### src/rtl/cnt_sweep_pkg.sv
// Shared types for the counter sweep controller.
//   sweep_state_e : controller state (IDLE, UP, HOLD_HI, DOWN, HOLD_LO)
//   HOLD_W        : width of the bound-pause timer
//   is_hold()     : true for either pause state
package cnt_sweep_pkg;

  localparam int unsigned HOLD_W = 4;

  typedef enum logic [2:0] {
    ST_IDLE    = 3'd0,
    ST_UP      = 3'd1,
    ST_HOLD_HI = 3'd2,
    ST_DOWN    = 3'd3,
    ST_HOLD_LO = 3'd4
  } sweep_state_e;

  function automatic logic is_hold(input sweep_state_e s);
    return (s == ST_HOLD_HI) || (s == ST_HOLD_LO);
  endfunction

endpackage

### src/rtl/cnt_hold_timer.sv
// Pause timer used at both sweep bounds.
//   clk, rst_n : clock, asynchronous active-low reset
//   load       : reload the timer with HOLD_CYCLES (pause entry)
//   tick       : count down by one while pausing
//   expire     : timer holds 1, i.e. this is the last pause cycle
module cnt_hold_timer
  import cnt_sweep_pkg::*;
#(
  parameter int unsigned HOLD_CYCLES = 2
) (
  input  logic clk,
  input  logic rst_n,
  input  logic load,
  input  logic tick,
  output logic expire
);

  localparam logic [HOLD_W-1:0] LOAD_VAL = HOLD_W'(HOLD_CYCLES);
  localparam logic [HOLD_W-1:0] ONE_H    = HOLD_W'(1);

  logic [HOLD_W-1:0] count_q;
  logic [HOLD_W-1:0] count_d;

  always_comb begin
    count_d = count_q;
    if (load) begin
      count_d = LOAD_VAL;
    end else if (tick && (count_q != '0)) begin
      count_d = count_q - ONE_H;
    end
  end

  always_ff @(posedge clk or negedge rst_n) begin
    if (!rst_n) begin
      count_q <= '0;
    end else begin
      count_q <= count_d;
    end
  end

  // Loaded on entry, so the pause lasts exactly HOLD_CYCLES cycles.
  assign expire = (count_q == ONE_H);

endmodule

### src/rtl/cnt_sweep_ctrl.sv
// Sequencing controller for the up/down counter: sweeps the count between
// a latched low and high bound, pausing HOLD_CYCLES at each bound, for a
// latched number of sweeps (0 = continuous until abort).
//   clk, rst_n : clock, asynchronous active-low reset
//   start      : command strobe, only sampled in IDLE
//   lo, hi     : bounds, latched on an accepted start (lo <= hi)
//   sweeps     : up-then-down sweep count, latched on an accepted start
//   abort      : return to IDLE from any active state, no done
//   cnt        : counter value fed back from the counter
//   en, up_dn  : counter enable / direction (registered)
//   busy       : not IDLE
//   done       : one-cycle pulse after the final sweep
//   err        : one-cycle pulse after a rejected start (lo > hi)
module cnt_sweep_ctrl
  import cnt_sweep_pkg::*;
#(
  parameter int unsigned WIDTH       = 4,
  parameter int unsigned SWEEP_W     = 4,
  parameter int unsigned HOLD_CYCLES = 2
) (
  input  logic               clk,
  input  logic               rst_n,
  input  logic               start,
  input  logic [WIDTH-1:0]   lo,
  input  logic [WIDTH-1:0]   hi,
  input  logic [SWEEP_W-1:0] sweeps,
  input  logic               abort,
  input  logic [WIDTH-1:0]   cnt,
  output logic               en,
  output logic               up_dn,
  output logic               busy,
  output logic               done,
  output logic               err
);

  localparam logic [WIDTH:0]   ONE_W = (WIDTH+1)'(1);
  localparam logic [SWEEP_W-1:0] ONE_S = SWEEP_W'(1);

  sweep_state_e       state_q, state_d;
  logic [WIDTH-1:0]   lo_q, lo_d;
  logic [WIDTH-1:0]   hi_q, hi_d;
  logic [SWEEP_W-1:0] sweep_left_q, sweep_left_d;
  logic               en_q, en_d;
  logic               up_dn_q, up_dn_d;
  logic               busy_q, busy_d;
  logic               done_q, done_d;
  logic               err_q, err_d;

  // Bound compares are one bit wider so hi=0 / lo=max cannot wrap.
  logic [WIDTH:0] cnt_w;
  logic [WIDTH:0] cnt_nx;
  logic           hi_reached;
  logic           lo_reached;

  logic hold_load;
  logic hold_tick;
  logic hold_expire;

  assign cnt_w = {1'b0, cnt};

  // The counter steps on the same edge the controller acts, so a bound is
  // also "reached" one count early while en is high: zero overshoot.
  assign hi_reached = (cnt_w >= {1'b0, hi_q}) ||
                      (en_q && ((cnt_w + ONE_W) == {1'b0, hi_q}));
  assign lo_reached = (cnt_w <= {1'b0, lo_q}) ||
                      (en_q && (cnt_w == ({1'b0, lo_q} + ONE_W)));

  // Counter value after the coming edge.
  always_comb begin
    cnt_nx = cnt_w;
    if (en_q) begin
      cnt_nx = up_dn_q ? (cnt_w + ONE_W) : (cnt_w - ONE_W);
    end
  end

  always_comb begin
    state_d      = state_q;
    lo_d         = lo_q;
    hi_d         = hi_q;
    sweep_left_d = sweep_left_q;
    done_d       = 1'b0;
    err_d        = 1'b0;

    if (abort && (state_q != ST_IDLE)) begin
      state_d = ST_IDLE;
    end else begin
      case (state_q)
        ST_IDLE: begin
          if (start) begin
            if (lo <= hi) begin
              lo_d         = lo;
              hi_d         = hi;
              sweep_left_d = sweeps;
              state_d      = ST_UP;
            end else begin
              err_d = 1'b1;
            end
          end
        end
        ST_UP: begin
          if (hi_reached) begin
            state_d = ST_HOLD_HI;
          end
        end
        ST_HOLD_HI: begin
          if (hold_expire) begin
            state_d = ST_DOWN;
          end
        end
        ST_DOWN: begin
          if (lo_reached) begin
            if (sweep_left_q == ONE_S) begin
              state_d = ST_IDLE;
              done_d  = 1'b1;
            end else begin
              if (sweep_left_q != '0) begin
                sweep_left_d = sweep_left_q - ONE_S;
              end
              state_d = ST_HOLD_LO;
            end
          end
        end
        ST_HOLD_LO: begin
          if (hold_expire) begin
            state_d = ST_UP;
          end
        end
        default: begin
          state_d = ST_IDLE;
        end
      endcase
    end

    // en is only raised on entry to UP/DOWN if the counter is not already
    // at (or past) the target bound; while staying in UP/DOWN the bound
    // compares above guarantee this holds.
    en_d    = ((state_d == ST_UP)   && (cnt_nx < {1'b0, hi_d})) ||
              ((state_d == ST_DOWN) && (cnt_nx > {1'b0, lo_d}));
    up_dn_d = (state_d == ST_UP) || (state_d == ST_HOLD_HI);
    busy_d  = (state_d != ST_IDLE);
  end

  assign hold_load = ((state_d == ST_HOLD_HI) && (state_q != ST_HOLD_HI)) ||
                     ((state_d == ST_HOLD_LO) && (state_q != ST_HOLD_LO));
  assign hold_tick = is_hold(state_q);

  cnt_hold_timer #(
    .HOLD_CYCLES(HOLD_CYCLES)
  ) u_hold_timer (
    .clk   (clk),
    .rst_n (rst_n),
    .load  (hold_load),
    .tick  (hold_tick),
    .expire(hold_expire)
  );

  always_ff @(posedge clk or negedge rst_n) begin
    if (!rst_n) begin
      state_q      <= ST_IDLE;
      lo_q         <= '0;
      hi_q         <= '0;
      sweep_left_q <= '0;
      en_q         <= 1'b0;
      up_dn_q      <= 1'b0;
      busy_q       <= 1'b0;
      done_q       <= 1'b0;
      err_q        <= 1'b0;
    end else begin
      state_q      <= state_d;
      lo_q         <= lo_d;
      hi_q         <= hi_d;
      sweep_left_q <= sweep_left_d;
      en_q         <= en_d;
      up_dn_q      <= up_dn_d;
      busy_q       <= busy_d;
      done_q       <= done_d;
      err_q        <= err_d;
    end
  end

  assign en    = en_q;
  assign up_dn = up_dn_q;
  assign busy  = busy_q;
  assign done  = done_q;
  assign err   = err_q;

endmodule

### config.mk
export PLATFORM = ihp-sg13g2
export DESIGN_NAME = cnt_sweep_ctrl
export DESIGN_NICKNAME = d
export VERILOG_FILES = /design/src/rtl/cnt_sweep_pkg.sv /design/src/rtl/cnt_hold_timer.sv /design/src/rtl/cnt_sweep_ctrl.sv
export SDC_FILE = /design/constraint.sdc
export NUM_CORES = 1
export LEC_CHECK = 0
export ABC_AREA = 1
export BUFFER_PORTS_ARGS = -buffer_cell sg13g2_buf_2
export CAP_MARGIN = 20
export CELL_PAD_IN_SITES_DETAIL_PLACEMENT = 1
export CELL_PAD_IN_SITES_GLOBAL_PLACEMENT = 2
export CORE_MARGIN = 22
export CORE_UTILIZATION = 35
export DETAILED_ROUTE_END_ITERATION = 7
export PLACE_DENSITY_LB_ADDON = 0.1
export SLEW_MARGIN = 20
export SYNTH_ARGS = -nofsm -noshare
export SYNTH_HDL_FRONTEND = slang
export SYNTH_HIERARCHICAL = 1
export SYNTH_SLANG_ARGS = --single-unit
### constraint.sdc
create_clock -name clk -period 1.85 [get_ports clk]
set_input_delay 0.0925 -clock clk [delete_from_list [all_inputs] [get_ports clk]]
set_output_delay 0.0925 -clock clk [all_outputs]
set_load 0.03 [all_outputs]
==> impl_metrics.tcl, run 1 <==
set metrics [dict create \
    track_usage_pct 4.77 \
    multi_input_area_um2 1660 \
    power_mw 2.08 \
    leakagePower_nw 301 \
    setup_viol 0 \
    cts_hold_buf 0 \
    placed_area_um2 3350 \
    max_freq_mhz 625 \
    reg2regPathDepth 14 \
    r2r-start "en" \
    synthDistinctLibCells 25 \
    relSlewSlack_pct 88.4 \
    ant_nets 0 \
    yosysWarnings 4 \
    holdPathStages 2 \
    worstSetupPathType "reg -> reg" \
    nNetsFinal 321 \
    clk_latency_ns 0.19 \
    fin_crit_ns 1.60 \
    syn-cell-area_um2 3140 \
    die_area_um2 19200 \
    dr_total_vias 1699 \
    rsz0062_at_grt "false" \
    fin_skew_ns 0.00205 \
    drt-pass1-iter-count 4 \
    start_util_pct 36.6 \
    fin_area_um2 3420 \
    portBuffers 24 \
    period_share_pct 86.5 \
    hold_end "done" \
    wl_metal4_um 4 \
    ys_ff_latch 24 \
    antenna_found_initial 0 \
    status "complete, no violations" \
    io_pins 25 \
    cts_root_buffer "buf_4" \
    drive_gt1_share_pct 14.7 \
    p_per_area_nw_per_um2 608 \
    hold_start "abort" \
    hp-class "in -> reg" \
    ir_drop_v 0.00358 \
    crit_fanout 7 \
    grt_pass1_vias 1908 \
    clk_pin_slew_ns 0.05 \
    clk_path_buf_depth 2 \
    grt_pass1_wl_mm 10.7 \
    drt-total-wl_mm 6.39 \
    syn_nets 288 \
    fill_cells 681 \
    maxCapViolCount 0 \
    endpoint_kind "register" \
    synth_area_per_cell_um2 11.7 \
    overflow 0 \
    tightestPinTransition_ns 0.292 \
    yosysSeqAreaShare_pct 37.5 \
    rr_endpoint "u_hold_timer/count_q[2]" \
    whs_ns 0.0355 \
    die_y_um 139 \
    finalMaxSlewViolations 0 \
    core_um2 8580 \
    grt_max_degree 9 \
    initialDrtViolationCount 51 \
    wire_per_inst_um 21.4 \
    wl_metal3_mm 3.11 \
    arrival_ns 1.68 \
    antenna_cells 0 \
    placementRows 24 \
    cts_buffers 5 \
    wl_metal2_mm 3.27 \
    drv_fanout 0 \
    tapCellCount 0 \
    finalHoldViolations 0 \
    cts-resized-gates 0 \
    post_drt_via_cell_ratio 5.68 \
    area_growth_pct 8.90 \
    start_kind "register" \
    htreeDepth 2 \
    cts_setup_buffers 0 \
    finalSetupTns_ns 0 \
    syn-instance-count 268 \
    drc_errors 0 \
    crit_required_ns 1.93 \
    fin_util_pct 39.8 \
    gp_congestion 0.485 \
    ff2ff_setup_slack_ns 0.25 \
    die_w_um 139 \
    dp_hpwl_mm 5.29 \
    seqCellArea_um2 1180 \
    cts_tree "done" \
    clock-sinks 24 \
]
==> synthesized netlist by cell type, drive strengths merged <==
| master | n | share of area, % |
|---|---|---|
| inv | 45 | 8.2 |
| nor2b | 7 | 2.1 |
| nor3 | 6 | 2.0 |
| nand2 | 84 | 20 |
| and2 | 2 | 0.58 |
| nand4 | 3 | 1.0 |
| nor2 | 25 | 6.0 |
| nand2b | 5 | 1.4 |
| and3 | 1 | 0.40 |
| a22oi | 5 | 1.7 |
| nor4 | 2 | 0.69 |
| a21oi | 8 | 2.3 |
| xnor2 | 3 | 1.4 |
| dfrbpq | 24 | 37 |
| buf | 3 | 1.5 |
| o21ai | 24 | 6.9 |
| nand3 | 21 | 6.1 |
==> metal layers <==
metal | global-route usage (%) | vias up | part of all wire, %
Metal2 | 11.3 | 772 | 51
Metal3 | 8.14 | 2 | 49
Metal5 | 0 | - | 0
Metal4 | 0 | 0 | 0.063
Metal1 | - | 925 | -
==> critical path: stages (launching register included) <==
cell and delay, ns:
dfrbpq_1 0.26, buf_1 0.13, nand3_1 0.11, nand2b_1 0.12
o21ai_1 0.14, nand2_1 0.12, nand2_2 0.07, nand2_1 0.05
nand2_1 0.08, inv_1 0.06, nand3_1 0.04, o21ai_1 0.10
inv_1 0.08, nand3_1 0.09, nand2_1 0.05
==> worst max-delay path by stage <==
stage          startpoint                 endpoint  slack, ns  depth (start not counted)
2_1_floorplan          en  u_hold_timer/count_q[2]       0.46                         14
6_report               en  u_hold_timer/count_q[2]       0.25                         14
5_1_grt                en  u_hold_timer/count_q[2]       0.07                         14
3_5_place_dp           en  u_hold_timer/count_q[2]       0.28                         14
4_1_cts                en  u_hold_timer/count_q[2]       0.26                         14
3_3_place_gp       cnt[1]  u_hold_timer/count_q[2]       0.35                         17
==> cell type report <==
class	instances	area share, %
Clock buffer	5	2.12
Inverter	45	7.54
Sequential cell	24	34.4
Timing Repair Buffer	29	7.43
Multi-Input combinational cell	196	48.5
==> report_power, final <==
part	total (mW)	internal [mW]	switching [mW]
Sequential	1.08	0.975	0.104
Combinational	0.790	0.288	0.502
Clock	0.211	0.0997	0.111
Total	2.08	1.36	0.717
==> cells in the final DEF (no fill, tap or decap), drive strengths merged <==
master and instances:
inv 45, buf 34, o21ai 24, nand3 21, nor4 2, xnor2 3
and3 1, nor3 6, nand2 84, nor2 25, and2 2, a22oi 5
dfrbpq 24, nor2b 7, nand4 3, nand2b 5, a21oi 8
==> stage by stage <==
stage / instances / setup slack [ns]
after global routing: 299 / 0.0725
final: 299 / 0.249
after floorplan: 268 / 0.460
after CTS: 299 / 0.257
after detailed placement: 294 / 0.282
after global placement: 294 / 0.352
==> registers in the layout (all words and copies together), names as in the netlist <==
| signal | count |
|---|---|
| state_q | 3 |
| lo_q | 4 |
| en | 1 |
| u_hold_timer/count_q | 4 |
| done | 1 |
| busy | 1 |
| sweep_left_q | 4 |
| err | 1 |
| hi_q | 4 |
| up_dn | 1 |
==> cells by family after synthesis <==
logic type | count (synthesis) | share of synthesized area [%]
AND/OR/NAND/NOR | 156 | 40.5
flip-flops | 24 | 37.5
AO/OA/AOI/OAI | 37 | 11.0
XOR/XNOR | 3 | 1.39
buffers and inverters | 48 | 9.71
Note: power is estimated with default switching activity, not from simulation.
==> inputs of run 2 (changes only) <==
--- a/config.mk
+++ b/config.mk
@@ -5,13 +5,13 @@
 export SDC_FILE = /design/constraint.sdc
 export NUM_CORES = 1
 export LEC_CHECK = 0
-export ABC_AREA = 1
+export ABC_AREA = 0
 export BUFFER_PORTS_ARGS = -buffer_cell sg13g2_buf_2
 export CAP_MARGIN = 20
 export CELL_PAD_IN_SITES_DETAIL_PLACEMENT = 1
 export CELL_PAD_IN_SITES_GLOBAL_PLACEMENT = 2
 export CORE_MARGIN = 22
-export CORE_UTILIZATION = 35
+export CORE_UTILIZATION = 37
 export DETAILED_ROUTE_END_ITERATION = 7
 export PLACE_DENSITY_LB_ADDON = 0.1
 export SLEW_MARGIN = 20
==> impl_metrics.tcl, run 2 <==
set metrics [dict create \
    status "complete, no violations" \
    grt_pass1_vias 2139 \
    p_per_area_nw_per_um2 571 \
    fin_area_um2 3920 \
    start_util_pct 38.8 \
    fin_cells 313 \
    synth_area_per_cell_um2 13.2 \
    synth_most_common_cell "nand2_1" \
    clk_pin_slew_ns 0.05 \
    worstSetupPathType "reg -> reg" \
    synthFlopType "dfrbpq_1" \
    track_usage_pct 5.69 \
    cts_tree "done" \
    dr_total_vias 2050 \
    endpoint_kind "register" \
    io_pins 25 \
    drt-pass1-iter-count 4 \
    clock-sinks 24 \
    finalMaxSlewViolations 0 \
    syn-instance-count 272 \
    synthDistinctLibCells 34 \
    finalSetupTns_ns 0 \
    cts_hold_buf 0 \
    gp_congestion 0.476 \
    grt_max_degree 9 \
    final_common_cell "nand2_1" \
    nNetsFinal 335 \
    fin_skew_ns 0.00760 \
    die_w_um 143 \
    overflow 0 \
    final_cell_mix "nand2_1 (27), buf_2 (25), inv_1 (24), a21oi_1 (24)" \
    die_area_um2 20400 \
    htreeDepth 2 \
    max_freq_mhz 577 \
    antenna_found_initial 0 \
    crit_required_ns 1.91 \
    relSlewSlack_pct 83.3 \
    arrival_ns 1.79 \
    synth_commonest_cells "nand2_1 (27), a21oi_1 (26), dfrbpq_1 (24), inv_1 (24), o21ai_1 (23)" \
    ant_nets 0 \
    crit_fanout 6 \
    dp_hpwl_mm 6.71 \
    portBuffers 24 \
    hp-class "in -> reg" \
    fill_cells 702 \
    antenna_cells 0 \
    tapCellCount 0 \
    syn-cell-area_um2 3600 \
    period_share_pct 93.7 \
    cts_root_buffer "buf_4" \
    leakagePower_nw 320 \
    start_kind "register" \
    yosysWarnings 4 \
    syn_nets 292 \
    drive_gt1_share_pct 13.7 \
    wire_per_inst_um 26.2 \
    clk_path_buf_depth 2 \
    grt_pass1_wl_mm 13.0 \
    post_drt_via_cell_ratio 6.55 \
    ir_drop_v 0.00232 \
    placed_area_um2 3800 \
    rsz0062_at_grt "false" \
    core_um2 9300 \
    finalHoldViolations 0 \
    cts_buffers 5 \
    synth_top_cell_by_area "dfrbpq_1" \
    fin_crit_ns 1.73 \
    initialDrtViolationCount 115 \
    clk_latency_ns 0.20 \
    yosys-top-cells-area "dfrbpq_1 (33%), a21oi_1 (6.5%), o21ai_1 (5.8%)" \
    drv_fanout 0 \
    placementRows 25 \
    drc_errors 0 \
    tightestPinTransition_ns 0.418 \
    die_y_um 143 \
    dp_cells 305 \
    area_growth_pct 8.71 \
    setup_viol 0 \
    drt-total-wl_mm 8.21 \
    ys_ff_latch 24 \
    synth_top_area_share_pct 32.6 \
    maxCapViolCount 0 \
    yosysSeqAreaShare_pct 32.6 \
]
[run 2: cell type report]
| cell class | count | area (µm²) | share of cell area, % |
|---|---|---|---|
| timing repair buffer | 45 | 379 | 9.68 |
| sequential | 24 | 1180 | 30.1 |
| inverter | 24 | 131 | 3.33 |
| multi-input combinational | 215 | 2160 | 55.1 |
| clock buffer | 5 | 72.6 | 1.85 |
[run 2: path summary, 6_finish.rpt]
path,from,end,slack (ns),cells past startpoint
max,state_q[1],en,0.12,9
max in group asynchronous,rst_n,hi_q[3],1.21,3
min,abort,done,0.08,3
max reg2reg,state_q[1],en,0.12,9
min reg2reg,u_hold_timer/count_q[3],u_hold_timer/count_q[3],0.32,2
min in group asynchronous,rst_n,state_q[0],0.14,1
[run 2: cells by family (layout without fill, tap and decap cells)]
family	Yosys count	after routing	synth area share, %
flip-flops	24	24	32.6
XOR/XNOR	5	5	2.01
AO/OA/AOI/OAI	78	78	22.9
buffers and inverters	33	74	7.91
AND/OR/NAND/NOR	132	132	34.5
[run 2: where the power goes]
group	switching [mW]	total (mW)	internal, mW
Clock	0.123	0.224	0.100
Combinational	0.558	0.934	0.376
Sequential	0.119	1.08	0.959
Total	0.800	2.24	1.44
[run 2: per-stage QoR]
stage                     setup slack [ns]  hold WS (ns)  utilization [%]  power (mW)
final                                0.116        0.0819             42.1        2.24
after global routing               0.00255        0.0774             42.1        2.38
after CTS                            0.104        0.0757             41.6        2.23
after detailed placement           0.00268         0.287             40.9        2.00
after global placement             -0.0575         0.284             40.9        2.00
after floorplan                      0.199         0.190                -        1.74
[run 2: what timing repair did]
item | 4_1_cts | 5_1_grt
gates resized for setup | 0 | 5
setup endpoints to repair | 0 | 1
setup buffers | 0 | 3
[run 2: worst max-delay path, stage by stage (launching register included)]
cell and delay [ns]:
dfrbpq_2 0.22, or3_1 0.22, nor3_1 0.13, o21ai_1 0.20, nand3_1 0.16, a21oi_1 0.09, or3_1 0.16, a221oi_1 0.18
nand3b_1 0.12, nand3_1 0.12
[run 2: layer usage]
metal / up-vias / GRT usage (%) / wire length [µm]
Metal5: - / 0 / 0
Metal2: 957 / 13.4 / 4080
Metal1: 1075 / - / -
Metal3: 18 / 9.78 / 4060
Metal4: 0 / 0 / 75
==> inputs of run 3 (changes only) <==
--- a/config.mk
+++ b/config.mk
@@ -10,6 +10,7 @@
 export CAP_MARGIN = 20
 export CELL_PAD_IN_SITES_DETAIL_PLACEMENT = 1
 export CELL_PAD_IN_SITES_GLOBAL_PLACEMENT = 2
+export CORE_ASPECT_RATIO = 1.75
 export CORE_MARGIN = 22
 export CORE_UTILIZATION = 37
 export DETAILED_ROUTE_END_ITERATION = 7
==> impl_metrics.tcl, run 3 (synthesized netlist as in run 2, its figures left out) <==
set metrics [dict create \
    status "complete, no violations" \
    portBuffers 24 \
    fin_skew_ns 0.00648 \
    grt_max_degree 9 \
    dp_cells 311 \
    track_usage_pct 5.92 \
    final_cell_mix "nand2_1 (27), buf_2 (27), a21oi_1 (25), inv_1 (24), dfrbpq_1 (24)" \
    dr_total_vias 2064 \
    crit_fanout 7 \
    tapCellCount 0 \
    finalSetupTns_ns 0 \
    drt-pass1-iter-count 4 \
    area_growth_pct 9.82 \
    wl_metal2_mm 5.32 \
    wl_metal3_mm 2.89 \
    start_util_pct 37.7 \
    io_pins 25 \
    setup_viol 0 \
    finalHoldViolations 0 \
    gp_congestion 0.472 \
    overflow 0 \
    nNetsFinal 340 \
    cts_buffers 5 \
    drc_errors 0 \
    maxCapViolCount 0 \
    fin_crit_ns 1.69 \
    ir_drop_v 0.00597 \
    die_area_um2 20700 \
    top_layer "Metal4" \
    die_y_um 175 \
    period_share_pct 91.2 \
    die_w_um 119 \
    antenna_found_initial 0 \
    tightestPinTransition_ns 0.422 \
    clock-sinks 24 \
    dp_hpwl_mm 7.21 \
    grt_pass1_wl_mm 13.7 \
    worstSetupPathType "reg -> reg" \
    power_mw 2.25 \
    worst_path_largest_cell_delay_ns 0.21 \
    ant_nets 0 \
    max_freq_mhz 593 \
    wire_per_inst_um 27.1 \
    clk_path_buf_depth 2 \
    grt_pass1_vias 2046 \
    cp_slowest_cell "or3_1" \
    start_kind "register" \
    placementRows 34 \
    p_per_area_nw_per_um2 568 \
    fin_cells 318 \
    antenna_cells 0 \
    hp-class "in -> reg" \
    initialDrtViolationCount 109 \
    relSlewSlack_pct 83.2 \
    leakagePower_nw 331 \
    crit_required_ns 1.93 \
    clk_latency_ns 0.19 \
    htreeDepth 2 \
    cts_root_buffer "buf_4" \
    drt-total-wl_mm 8.61 \
    drive_gt1_share_pct 13.5 \
    placed_area_um2 3850 \
    wl_metal4_um 397 \
    post_drt_via_cell_ratio 6.49 \
    crit_top_cell "o21ai_1" \
    finalMaxSlewViolations 0 \
    endpoint_kind "register" \
    crit_path_cell_trace "or3_1, buf_1, nor2_2, o21ai_1, a21o_1, a21oi_1, o21ai_1, a221oi_1, o21ai_1, nand3_1" \
    rsz0062_at_grt "false" \
    clk_pin_slew_ns 0.05 \
    drv_fanout 0 \
    arrival_ns 1.77 \
    cts_hold_buf 0 \
    cts_tree "done" \
    fin_area_um2 3960 \
    core_um2 9560 \
]
-- run 3: changes by cell type in the layout (fill, tap and decap cells not counted), sizes merged --
cell  before  now
buf       50   55
-- run 3: layer usage --
metal,global-route usage (%),up-vias
Metal1,-,1085
Metal2,18.2,940
Metal3,6.89,39
Metal4,0,0
Metal5,0,-
-- run 3: critical path: cells and delay by family (launching register included) --
kind | cells | cell delay (ns)
DFF | 1 | 0.19
buffers and inverters | 1 | 0.13
AOI/OAI and AO/OA | 6 | 0.86
and+or+nand+nor | 3 | 0.40
-- run 3: path summary, 6_finish.rpt --
check                                        start                       to  slack [ns]  cells after the start
max                                     state_q[2]                       en        0.16                     10
min                                          abort                     done        0.08                      3
max reg2reg                             state_q[2]                       en        0.16                     10
min reg2reg                u_hold_timer/count_q[3]  u_hold_timer/count_q[3]        0.32                      2
max in group asynchronous                    rst_n                    up_dn        1.21                      3
min in group asynchronous                    rst_n                  hi_q[0]        0.13                      1
-- run 3: layout make-up --
| class | count | area (µm²) |
|---|---|---|
| Fill cell | 744 | 5600 |
| Multi-Input combinational cell | 215 | 2160 |
| Sequential cell | 24 | 1180 |
| Timing Repair Buffer | 50 | 419 |
| Inverter | 24 | 131 |
| Clock buffer | 5 | 72.6 |
-- run 3: per-stage QoR --
step / setup slack (ns) / utilization [%] / hold slack, ns
2_1_floorplan: 0.199 / - / 0.190
6_report: 0.163 / 41.4 / 0.0832
3_5_place_dp: -0.0478 / 40.3 / 0.286
3_3_place_gp: -0.0348 / 40.3 / 0.285
4_1_cts: 0.110 / 41.0 / 0.0783
5_1_grt: 0.00877 / 41.4 / 0.0779
-- run 3: what timing repair did --
action | 4_1_cts | 5_1_grt
gates resized for setup | 0 | 3
setup endpoints to repair | 0 | 3
setup buffers | 0 | 2
-- run 3: power by group --
part           internal [mW]  switching, mW
Clock                  0.100          0.118
Sequential             0.957          0.109
Combinational          0.386          0.577
Total                   1.44          0.804
